<file path="src/rtl/lc3b_ctrl_sequencer_pkg.sv">
// lc3b_ctrl_sequencer_pkg: LC-3b opcodes, control word, mux selects, sequencer states and the decode function
package lc3b_ctrl_sequencer_pkg;
  typedef enum logic [3:0] {
    op_br, op_add, op_ldb, op_stb, op_jsr, op_and, op_ldr, op_str,
    op_rti, op_not, op_ldi, op_sti, op_jmp, op_shf, op_lea, op_trap
  } lc3b_opcode;
  typedef enum logic [2:0] {alu_add, alu_and, alu_not, alu_pass, alu_sll, alu_srl, alu_sra} lc3b_aluop;
  localparam logic [2:0] ALUMUX_SR2 = 3'b000;
  localparam logic [2:0] ALUMUX_ADJ6 = 3'b001;
  localparam logic [2:0] ALUMUX_IMM4 = 3'b010;
  localparam logic [2:0] ALUMUX_SEXT5 = 3'b011;
  localparam logic [2:0] ALUMUX_TRAPVEC = 3'b100;
  localparam logic [2:0] ALUMUX_SEXT6 = 3'b101;
  localparam logic [2:0] REGMUX_ALU = 3'b000;
  localparam logic [2:0] REGMUX_MEM = 3'b001;
  localparam logic [2:0] REGMUX_PC = 3'b010;
  localparam logic [2:0] REGMUX_MEMB = 3'b011;
  localparam logic [2:0] REGMUX_LEA = 3'b100;
  localparam logic [1:0] PCMUX_PC2 = 2'b00;
  localparam logic [1:0] PCMUX_OFF = 2'b01;
  localparam logic [1:0] PCMUX_REG = 2'b10;
  localparam logic [1:0] PCMUX_MEM = 2'b11;
  typedef logic [1:0] seq_state_t;
  localparam seq_state_t S_RUN = 2'd0;
  localparam seq_state_t S_IND = 2'd1;
  localparam seq_state_t S_ERR = 2'd2;
  typedef struct packed {
    lc3b_opcode opcode;
    lc3b_aluop aluop;
    logic [2:0] alumux_sel;
    logic [2:0] regfilemux_sel;
    logic [1:0] pcmux_sel;
    logic storemux_sel;
    logic mem_read;
    logic mem_write;
    logic load_regfile;
    logic load_cc;
    logic load_pc;
    logic load_ifid;
    logic load_idex;
    logic load_exmem;
  } lc3b_control_word;
  // Indirect ops share the base+offset datapath of LDR/STR; the sequencer adds the second access.
  function automatic lc3b_control_word lc3b_decode(input lc3b_opcode op, input logic bit11,
                                                   input logic bit5, input logic bit4);
    lc3b_control_word c;
    c = '0;
    c.opcode = op;
    c.aluop = alu_pass;
    case (op)
      op_br: c.pcmux_sel = PCMUX_OFF;
      op_add, op_and: begin
        c.aluop = op == op_add ? alu_add : alu_and;
        c.alumux_sel = bit5 ? ALUMUX_SEXT5 : ALUMUX_SR2;
        c.load_regfile = 1'b1;
        c.load_cc = 1'b1;
      end
      op_not: begin
        c.aluop = alu_not;
        c.load_regfile = 1'b1;
        c.load_cc = 1'b1;
      end
      op_shf: begin
        c.aluop = !bit4 ? alu_sll : bit5 ? alu_sra : alu_srl;
        c.alumux_sel = ALUMUX_IMM4;
        c.load_regfile = 1'b1;
        c.load_cc = 1'b1;
      end
      op_ldr, op_ldi, op_ldb: begin
        c.aluop = alu_add;
        c.alumux_sel = op == op_ldb ? ALUMUX_SEXT6 : ALUMUX_ADJ6;
        c.regfilemux_sel = op == op_ldb ? REGMUX_MEMB : REGMUX_MEM;
        c.mem_read = 1'b1;
        c.load_regfile = 1'b1;
        c.load_cc = 1'b1;
      end
      op_str, op_sti, op_stb: begin
        c.aluop = alu_add;
        c.alumux_sel = op == op_stb ? ALUMUX_SEXT6 : ALUMUX_ADJ6;
        c.storemux_sel = 1'b1;
        c.mem_write = 1'b1;
      end
      op_jsr: begin
        c.pcmux_sel = bit11 ? PCMUX_OFF : PCMUX_REG;
        c.regfilemux_sel = REGMUX_PC;
        c.load_regfile = 1'b1;
      end
      op_jmp: c.pcmux_sel = PCMUX_REG;
      op_lea: begin
        c.regfilemux_sel = REGMUX_LEA;
        c.load_regfile = 1'b1;
        c.load_cc = 1'b1;
      end
      op_trap: begin
        c.alumux_sel = ALUMUX_TRAPVEC;
        c.regfilemux_sel = REGMUX_PC;
        c.pcmux_sel = PCMUX_MEM;
        c.mem_read = 1'b1;
        c.load_regfile = 1'b1;
      end
      default: c.pcmux_sel = PCMUX_PC2;
    endcase
    return c;
  endfunction
endpackage

</file>
<file path="src/rtl/lc3b_ctrl_sequencer_decode.sv">
// lc3b_ctrl_decode: combinational ID-stage decode into an lc3b_control_word
module lc3b_ctrl_decode
  import lc3b_ctrl_sequencer_pkg::*;
(
  input  logic [3:0]       opcode,
  input  logic             bit11,
  input  logic             bit5,
  input  logic             bit4,
  output lc3b_control_word ctrl
);
  assign ctrl = lc3b_decode(lc3b_opcode'(opcode), bit11, bit5, bit4);
endmodule

</file>
<file path="src/rtl/lc3b_ctrl_sequencer.sv">
// lc3b_ctrl_sequencer: ID-stage decode plus MEM-stage D-mem sequencer with indirect ops, watchdog and stall counter
module lc3b_ctrl_sequencer
  import lc3b_ctrl_sequencer_pkg::*;
#(
  parameter int TIMEOUT = 256,
  parameter int TMO_W = 9,
  parameter int STALL_CNT_W = 16,
  parameter int INDIRECT_EN = 1
) (
  input  logic                   clk,
  input  logic                   reset_n,
  input  logic [3:0]             opcode,
  input  logic                   bit11,
  input  logic                   bit5,
  input  logic                   bit4,
  output lc3b_control_word       ctrl,
  input  logic                   mem_valid,
  input  logic [3:0]             mem_opcode,
  input  logic                   dmem_resp,
  input  logic [15:0]            dmem_rdata,
  output logic                   dmem_read,
  output logic                   dmem_write,
  output logic                   addr_sel,
  output logic [15:0]            ptr_q,
  output logic                   stall,
  output logic                   err,
  output logic [STALL_CNT_W-1:0] stall_cnt
);
  localparam logic IND_EN = 1'(INDIRECT_EN != 0);
  localparam logic [TMO_W-1:0] TMO_LAST = TMO_W'(TIMEOUT > 0 ? TIMEOUT - 1 : 0);
  lc3b_control_word dec;
  lc3b_opcode mop;
  seq_state_t state, state_d;
  logic [TMO_W-1:0] tmo;
  logic ind_wr, acc_op, rd_op, ind_op, strobe, timeout;
  lc3b_ctrl_decode u_dec (.opcode(opcode), .bit11(bit11), .bit5(bit5), .bit4(bit4), .ctrl(dec));
  always_comb begin
    ctrl = dec;
    ctrl.load_pc = ~stall;
    ctrl.load_ifid = ~stall;
    ctrl.load_idex = ~stall;
    ctrl.load_exmem = ~stall;
  end
  assign mop = lc3b_opcode'(mem_opcode);
  assign acc_op = mem_valid & (mop inside {op_ldr, op_ldb, op_ldi, op_str, op_stb, op_sti, op_trap});
  assign ind_op = IND_EN & (mop == op_ldi | mop == op_sti);
  // The first access of an indirect store fetches the pointer, so it is a read.
  assign rd_op = acc_op & ~(mop == op_str | mop == op_stb | (mop == op_sti & ~IND_EN));
  // Outputs are forced low while reset is asserted so nothing strobes during reset.
  assign dmem_read = reset_n & (state == S_RUN ? rd_op : state == S_IND & ~ind_wr);
  assign dmem_write = reset_n & (state == S_RUN ? acc_op & ~rd_op : state == S_IND & ind_wr);
  assign addr_sel = reset_n & state == S_IND;
  assign stall = reset_n & (state == S_ERR | (state == S_IND & ~dmem_resp) |
                            (state == S_RUN & acc_op & (~dmem_resp | ind_op)));
  assign err = state == S_ERR;
  assign strobe = dmem_read | dmem_write;
  assign timeout = (TIMEOUT != 0) & strobe & ~dmem_resp & tmo == TMO_LAST;
  assign state_d = timeout ? S_ERR :
                   state == S_RUN & acc_op & ind_op & dmem_resp ? S_IND :
                   state == S_IND & dmem_resp ? S_RUN : state;
  always_ff @(posedge clk or negedge reset_n) begin
    if (!reset_n) begin
      state <= S_RUN;
      ptr_q <= '0;
      tmo <= '0;
      ind_wr <= 1'b0;
      stall_cnt <= '0;
    end else begin
      state <= state_d;
      tmo <= (dmem_resp | ~strobe | state_d != state) ? '0 : tmo + 1'b1;
      if (state == S_RUN & state_d == S_IND) begin
        ptr_q <= dmem_rdata;
        ind_wr <= mop == op_sti;
      end
      if (stall & ~&stall_cnt) stall_cnt <= stall_cnt + 1'b1;
    end
  end
endmodule

</file>
<file path="config.mk">
export PLATFORM = ihp-sg13g2
export DESIGN_NAME = lc3b_ctrl_sequencer
export DESIGN_NICKNAME = d
export VERILOG_FILES = /design/src/rtl/lc3b_ctrl_sequencer_pkg.sv /design/src/rtl/lc3b_ctrl_sequencer_decode.sv /design/src/rtl/lc3b_ctrl_sequencer.sv
export SDC_FILE = /design/constraint.sdc
export NUM_CORES = 1
export LEC_CHECK = 0
export BUFFER_PORTS_ARGS = -buffer_cell sg13g2_buf_2
export CAP_MARGIN = 20
export CORE_AREA = 18 18 117 120
export DETAILED_ROUTE_END_ITERATION = 6
export DIE_AREA = 0 0 135 138
export GPL_ROUTABILITY_DRIVEN = 0
export GPL_TIMING_DRIVEN = 0
export PLACE_DENSITY = 0.67
export SLEW_MARGIN = 20
export SYNTH_ARGS = -nofsm -noshare
export SYNTH_HDL_FRONTEND = slang
export SYNTH_HIERARCHICAL = 1
export SYNTH_SLANG_ARGS = --single-unit
</file>
<file path="constraint.sdc">
create_clock -name clk -period 1.32 [get_ports clk]
set_input_delay 0.132 -clock clk [delete_from_list [all_inputs] [get_ports clk]]
set_output_delay 0.132 -clock clk [all_outputs]
set_load 0.01 [all_outputs]
</file>
### After elaboration in Yosys (flattened, before gate mapping)

Cells that the tools add are included.
Widths: inputs -> output; s select.

* add/subtract/negate cells: 2
* equality and inequality tests: 26
* muxes and demuxes: 22
* bitwise logic cells: 33
* reduce and logical (&&, ||, !) cells: 13

Operators with widths (number)
* $eq 4x4->1 const B: 10
* $eq 4x3->1 const B: 6
* $and 1x1->1: 19
* $add 16x1->16 const B: 1
* $eq 4x2->1 const B: 4
* $reduce_and 16->1: 1
* $pmux 3 s5: 1
* $mux 2: 7
* $pmux 3 s4: 1
* $reduce_or 10->1: 1
* $add 9x1->9 const B: 1
* $eq 9x8->1 const B: 1
* $mux 3: 3
* $mux 9: 1
* $pmux 3 s3: 1
* $or 1x1->1: 8
* $pmux 2 s4: 1
* $reduce_or 8->1: 1
* $mux 1: 7
* $reduce_bool 7->1: 1
* $not 1->1: 6
* $reduce_or 3->1: 2
* $reduce_or 6->1: 1
* $eq 2x1->1 const B: 2
* 8 further kinds: 9

* bits in registers: 44
* bits of input ports: 31
* output and inout port bits: 61
* word-level logic and storage cells: 101

### Depth between registers and ports, before layout

Gate-level depths: netlist of the first run.

* depth after elaboration: 15
* gate-level depth with buffers: 7
* depth with buffers taken out: 6

### Hierarchy

The synthesis of the first run kept the hierarchy.

Modules (own cells, without submodules)
* lc3b_ctrl_sequencer: instances 1, cells an instance 181, area each 3719.5 um^2, seq. area each 2155.5 um^2
* lc3b_ctrl_decode: instances 1, cells an instance 52, area each 520.7 um^2, seq. area each 0.0 um^2

### Worst setup path before layout of the first run

No wires, ideal clock.

* path type: register -> register
* start: register stall_cnt[1]
* end: register stall_cnt[13]
* setup time: 122 ps
* arrival time: 1018 ps
* data required time: 1198 ps
* slack: 180 ps
* cell stages (with the launch flop): 6
* path buffers: 0
* cell sequence: dfrbpq_1 and4_1 and4_1 nand2_2 nor3_1 mux2_1

* longest elaborated chain between the ends: 3

RTL lines
* from (decl): RTL line lc3b_ctrl_sequencer.sv:27 `output logic [STALL_CNT_W-1:0] stall_cnt`
* from (signal assigned): RTL line lc3b_ctrl_sequencer.sv:75 `if (stall & ~&stall_cnt) stall_cnt <= stall_cnt + 1'b1;`
* branches (longest 3 deep; another with $add 16x1->16)

Several ways; the timed one is not identified.
A chain may end at the register's enable or synchronous reset.

==> run_results.csv, run 1 <==
group,metric,value,unit
synthesis,synthCells,228,
placed_design,dp_hpwl,6830,um
drt,drc,0,
grt,grt_max_degree,9,
clock_network,holdBufCountCts,0,
worst_setup_path,r2r-end,"stall_cnt[14]",
timing,rsz0062_at_grt,"yes",
drt,vias,1970,
die,dieArea,18600,um^2
timing,slew_headroom,0.894,
finish,drive_gt1_frac,0.371,
worst_setup_path,critPathKind,"reg2out",
timing,fin_ws,-0.0633,ns
die,taps,0,
synthesis,syn_area,4200,um^2
grt,antenna_found_initial,0,
finish,final_net_count,385,
drt,drt-initial-drc-count,87,
die,coreArea,9670,um^2
synthesis,synth.avg_cell_area,18.4,um^2
worst_setup_path,cp_max_fo,6,
finish,area_growth,31.2,%
worst_setup_path,worstSetupStartpointType,"register",
grt,grt_pass1_vias,2159,
grt,grt_first_pass_wirelength,13900,um
clock_network,cts_buffers,9,
min_path,hold_path_end,"ptr_q[7]",
outcome,violations,"setup timing",
drt,drtAntennaViolNets,0,
worst_setup_path,endpoint_kind,"output pin",
timing,fanout_violations,0,
finish,n_antenna_cell,0,
drt,first_pass_iters,4,
min_path,hold_start,"dmem_rdata[7]",
drt,wl_per_cell,24.4,um
die,die_w,135,um
synthesis,synth.net_count,259,
min_path,min_path_type,"in2reg",
pwr,p_per_area,578,nW/um^2
min_path,holdPathStages,2,
worst_setup_path,worstReg2RegStart,"state[0]",
worst_setup_path,reg2reg_setup_slack,-0.02,ns
timing,slew_viol_final,0,
worst_setup_path,critPathArrivalTime,1.25,ns
timing,fin_skew,0.00381,ns
clock_network,clk_latency,0.23,ns
worst_setup_path,reg2reg_depth,8,
drt,drt-total-wl,8690,um
timing,hold_violations,0,
synthesis,ys_warn_count,4,
clock_network,clockRootBuffer,"buf_4",
pwr,max-vdd-ir-drop,6740,uV
clock_network,htreeDepth,3,
timing,setup_tns,-0.213,ns
clock_network,clockBufferDepth,2,
timing,setup_viol,5,
job,cap_violations,0,
worst_setup_path,cp_data_required_time,1.19,ns
timing,period_share,1.05,
placed_design,io_buffers,89,
die,start_util,0.435,
clock_network,cts_sinks,44,
timing,worst_slew_pin_slew,0.267,ns
die,placementRows,26,
pwr,p_leak,294,nW
grt,grt-ovfl-total,0,
grt,track_usage,0.0650,
die,fp.dieH,138,um
timing,period_minus_slack,1.38,ns
timing,max_freq,0.723,GHz
clock_network,cts_tree,"done",
outcome,status,"complete, but fails checks",
timing,holdWs,0.0905,ns
drt,vias_per_cell,5.53,
die,pin_count,92,
clock_network,clkSlewWorstSetupHoldPaths,0.05,ns
[flip-flops by register name, summed over array words and instances, names as in the netlist]
register and cells:
ptr_q 16, stall_cnt 16, tmo 9, state 2
ind_wr 1
[metrics by stage]
stage	cells	utilization	power [mW]	area, um^2	worst slack (ns)
2_1_floorplan	228	-	2.36	4200	0.180
3_3_place_gp	317	0.518	2.62	5010	-0.402
3_5_place_dp	333	0.530	2.64	5130	-0.895
4_1_cts	351	0.565	3.22	5460	-0.111
5_1_grt	356	0.570	3.32	5520	-0.171
6_report	356	0.570	3.19	5520	-0.0633
[final cells by class]
| type | count | area, um^2 |
|---|---|---|
| plain buffers | 17 | 241 |
| clock buffers | 9 | 131 |
| clock inverters | 4 | 21.8 |
| fillers | 528 | 4150 |
| inverters | 11 | 59.9 |
| multi-input cells | 156 | 1810 |
| flip-flops and latches | 44 | 2160 |
| repair buffers | 115 | 1090 |
[worst max path at each step]
stage	start	endpoint	slack, ns	cells after the start
CTS	state[0]	ctrl[3]	-0.11	9
detailed placement	reset_n	stall_cnt[7]	-0.90	13
finish	state[0]	ctrl[3]	-0.06	8
global route	state[0]	ctrl[3]	-0.17	8
floorplan	stall_cnt[1]	stall_cnt[13]	0.18	5
global placement	reset_n	stall_cnt[14]	-0.40	6
[where the power goes]
part | switching (mW) | total, mW | internal [mW]
logic | 0.225 | 0.506 | 0.281
registers | 0.0883 | 2.13 | 2.04
clock network | 0.295 | 0.555 | 0.260
total | 0.609 | 3.19 | 2.58
[critical path: stages, from the launching register on]
cell and delay, ns:
dfrbpq_2 0.21, nor2b_2 0.09, a21o_1 0.12, a221oi_1 0.17, buf_4 0.16, buf_16 0.07
buf_16 0.06, buf_1 0.06, buf_2 0.08
[layer usage]
| metal | GRT usage | wire length, um |
|---|---|---|
| Metal5 | 0 | 0 |
| Metal3 | 0.108 | 3970 |
| Metal4 | 0 | 71 |
| Metal2 | 0.156 | 4650 |
[cell usage in the layout, fill, tap and decap left out, drive strengths merged]
cell type / n
nor4: 3
a21o: 3
nand2b: 9
nor2: 19
and2: 4
nand2: 15
nor3: 7
mux2: 18
and3: 2
and4: 7
o21ai: 14
buf: 141
a21oi: 7
a221oi: 1
dfrbpq: 44
nor2b: 6
inv: 15
nand4: 5
nand3: 7
xnor2: 10
xor2: 12
nand3b: 4
or2: 3
[what timing repair did]
item,in CTS,in global routing
gates resized for setup,22,10
pin swaps,2,7
setup buffers,7,6
endpoints found under the setup margin,32,32
Power figures use the tool's default switching activity.
==> run 2: changes to the inputs <==
Clock period 1.32 ns to 1.8 ns, I/O delays scaled along.
==> run 2 against run 1 <==
The flow now finishes without violations; worst setup slack better by 0.25 ns; total power shrank 27%; global-route usage shrank 0.13 points; critical path depth is 3 higher; clock skew barely moved; critical path type is now in2out; largest power group unchanged.
==> run_results.csv, run 2 (synthesized netlist as in run 1, its figures left out) <==
group,metric,value,unit
outcome,status,"complete, no violations",
pwr,sequentialPowerShare,0.672,
drt,vias,1892,
die,placementRows,26,
timing,fanout_violations,0,
drt,drc,0,
worst_setup_path,critPathSlowestCell,"a221oi_1",
finish,area_growth,26.0,%
worst_setup_path,startpoint,"reset_n",
placed_design,dp_cells,333,
finish,top_regs,"ptr_q: 16 flops, stall_cnt: 16 flops, tmo: 9 flops",
pwr,switching_power,439,uW
pwr,pwr-share-clk,0.174,
clock_network,clockRootBuffer,"buf_4",
timing,hold_violations,0,
timing,holdWs,0.139,ns
worst_setup_path,cp_cell_sequence,"buf_2 -> buf_4 -> buf_2 -> and4_2 -> a221oi_1 -> buf_4 -> buf_4 -> buf_8 -> buf_8 -> buf_1 -> buf_2",
placed_design,dp_hpwl,6830,um
finish,final_cell_count_no_fill,344,
worst_setup_path,timing.critical_path.slowest_cell_delay,0.18,ns
timing,fin_ws,0.189,ns
clock_network,cts_sinks,44,
timing,slew_headroom,0.899,
worst_setup_path,worstReg2RegStart,"state[0]",
drt,drt-total-wl,8420,um
timing,period_share,0.895,
min_path,hold_start,"dmem_rdata[7]",
clock_network,htreeDepth,3,
die,pin_count,92,
finish,final_net_count,373,
grt,grt_pass1_vias,2124,
pwr,p_per_area,438,nW/um^2
worst_setup_path,cp_data_required_time,1.62,ns
die,dieArea,18600,um^2
grt,grt_first_pass_wirelength,13600,um
timing,period_minus_slack,1.61,ns
worst_setup_path,cp_max_fo,8,
die,coreArea,9670,um^2
clock_network,post-cts-setup-buffer-count,0,
grt,grt-ovfl-total,0,
grt,track_usage,0.0637,
worst_setup_path,endpoint_kind,"output pin",
timing,worst_slew_pin_slew,0.252,ns
timing,rsz0062_at_grt,"no",
clock_network,cts_buffers,9,
placed_design,dp_slack,-0.500,ns
die,taps,0,
placed_design,io_buffers,89,
die,fp.dieH,138,um
timing,fin_skew,0.00369,ns
timing,max_freq,0.621,GHz
timing,setup_viol,0,
timing,setup_tns,0,ns
pwr,p_sw_frac,0.189,
grt,grt_max_degree,9,
pwr,internal_power,1.88,mW
finish,final_common_cell,"buf_2",
timing,slew_viol_final,0,
clock_network,clkSlewWorstSetupHoldPaths,0.05,ns
finish,final_cell_mix,"buf_2 (91), dfrbpq_1 (44), nor2_1 (19), mux2_1 (18), buf_1 (18)",
drt,vias_per_cell,5.50,
pwr,p_comb_frac,0.154,
pwr,p_leak,304,nW
finish,n_antenna_cell,0,
drt,drt-initial-drc-count,71,
clock_network,clockBufferDepth,2,
finish,regArea,2160,um^2
worst_setup_path,critPathKind,"in2out",
min_path,min_path_type,"in2reg",
drt,drtAntennaViolNets,0,
grt,antenna_found_initial,0,
pwr,max-vdd-ir-drop,2740,uV
finish,nFillCells,540,
drt,wl_per_cell,24.5,um
drt,first_pass_iters,4,
finish,drive_gt1_frac,0.343,
die,start_util,0.435,
die,die_w,135,um
job,cap_violations,0,
clock_network,cts_tree,"done",
worst_setup_path,worstSetupStartpointType,"input port",
finish,multi_input_area,1770,um^2
clock_network,clk_latency,0.23,ns
worst_setup_path,critPathArrivalTime,1.43,ns
==> run 2: changes by cell type in the layout (fill, tap and decap cells not counted), moves of 3 or more <==
cell,before,now
nor3_1,3,6
nor2_1,16,19
nor2_2,3,0
nor3_2,4,1
buf_1,27,18
==> run 2: repair_timing <==
item / CTS / global route
resized for setup: 8 / 0
setup endpoints to repair: 12 / 0
hold buffers: 0 / 0
==> run 2: final cells by class <==
class                      count  share of cell area
buffer                        17              0.0414
clock buffer                   9              0.0247
clock inverter                 4             0.00411
inverter                      11              0.0113
multi-input combinational    156               0.334
sequential                    44               0.407
timing repair buffer         103               0.178
==> run 2: metal layers <==
metal   GRT usage  part of all wire  wire (um)  up-vias
Metal1          -                 -          -     1032
Metal2      0.152              0.54       4520      856
Metal3      0.107              0.46       3890        4
Metal4          0           0.00059          5        0
Metal5          0                 0          0        -
==> run 2: power groups by stage <==
| stage | logic [mW] | registers (mW) | clock network, mW |
|---|---|---|---|
| 4_1_cts | 0.365 | 1.56 | 0.421 |
| 2_1_floorplan | 0.139 | 1.59 | 0 |
| 6_report | 0.357 | 1.56 | 0.405 |
| 3_3_place_gp | 0.350 | 1.57 | 0 |
| 3_5_place_dp | 0.361 | 1.57 | 0 |
| 5_1_grt | 0.392 | 1.57 | 0.456 |
==> run 2: worst paths after layout <==
path / to / cells after the start / slack, ns
max: ctrl[3] / 11 / 0.19
min: ptr_q[7] / 2 / 0.14
max reg2reg: ptr_q[6] / 7 / 0.26
min reg2reg: stall_cnt[10] / 1 / 0.29
max in group asynchronous: ptr_q[14] / 4 / 0.79
min in group asynchronous: stall_cnt[15] / 1 / 0.19
==> run 2: worst max-delay path, delay by kind of cell <==
kind	cells	cell delay (ns)
compound gates	1	0.18
simple gates	1	0.12
buf+inv	9	0.92
==> run 2: through the flow <==
stage | total power, mW | utilization | instance area [um^2]
after floorplan | 1.73 | - | 4200
after global placement | 1.92 | 0.518 | 5010
after detailed placement | 1.94 | 0.530 | 5130
after CTS | 2.35 | 0.548 | 5300
after global routing | 2.42 | 0.548 | 5300
final | 2.32 | 0.548 | 5300
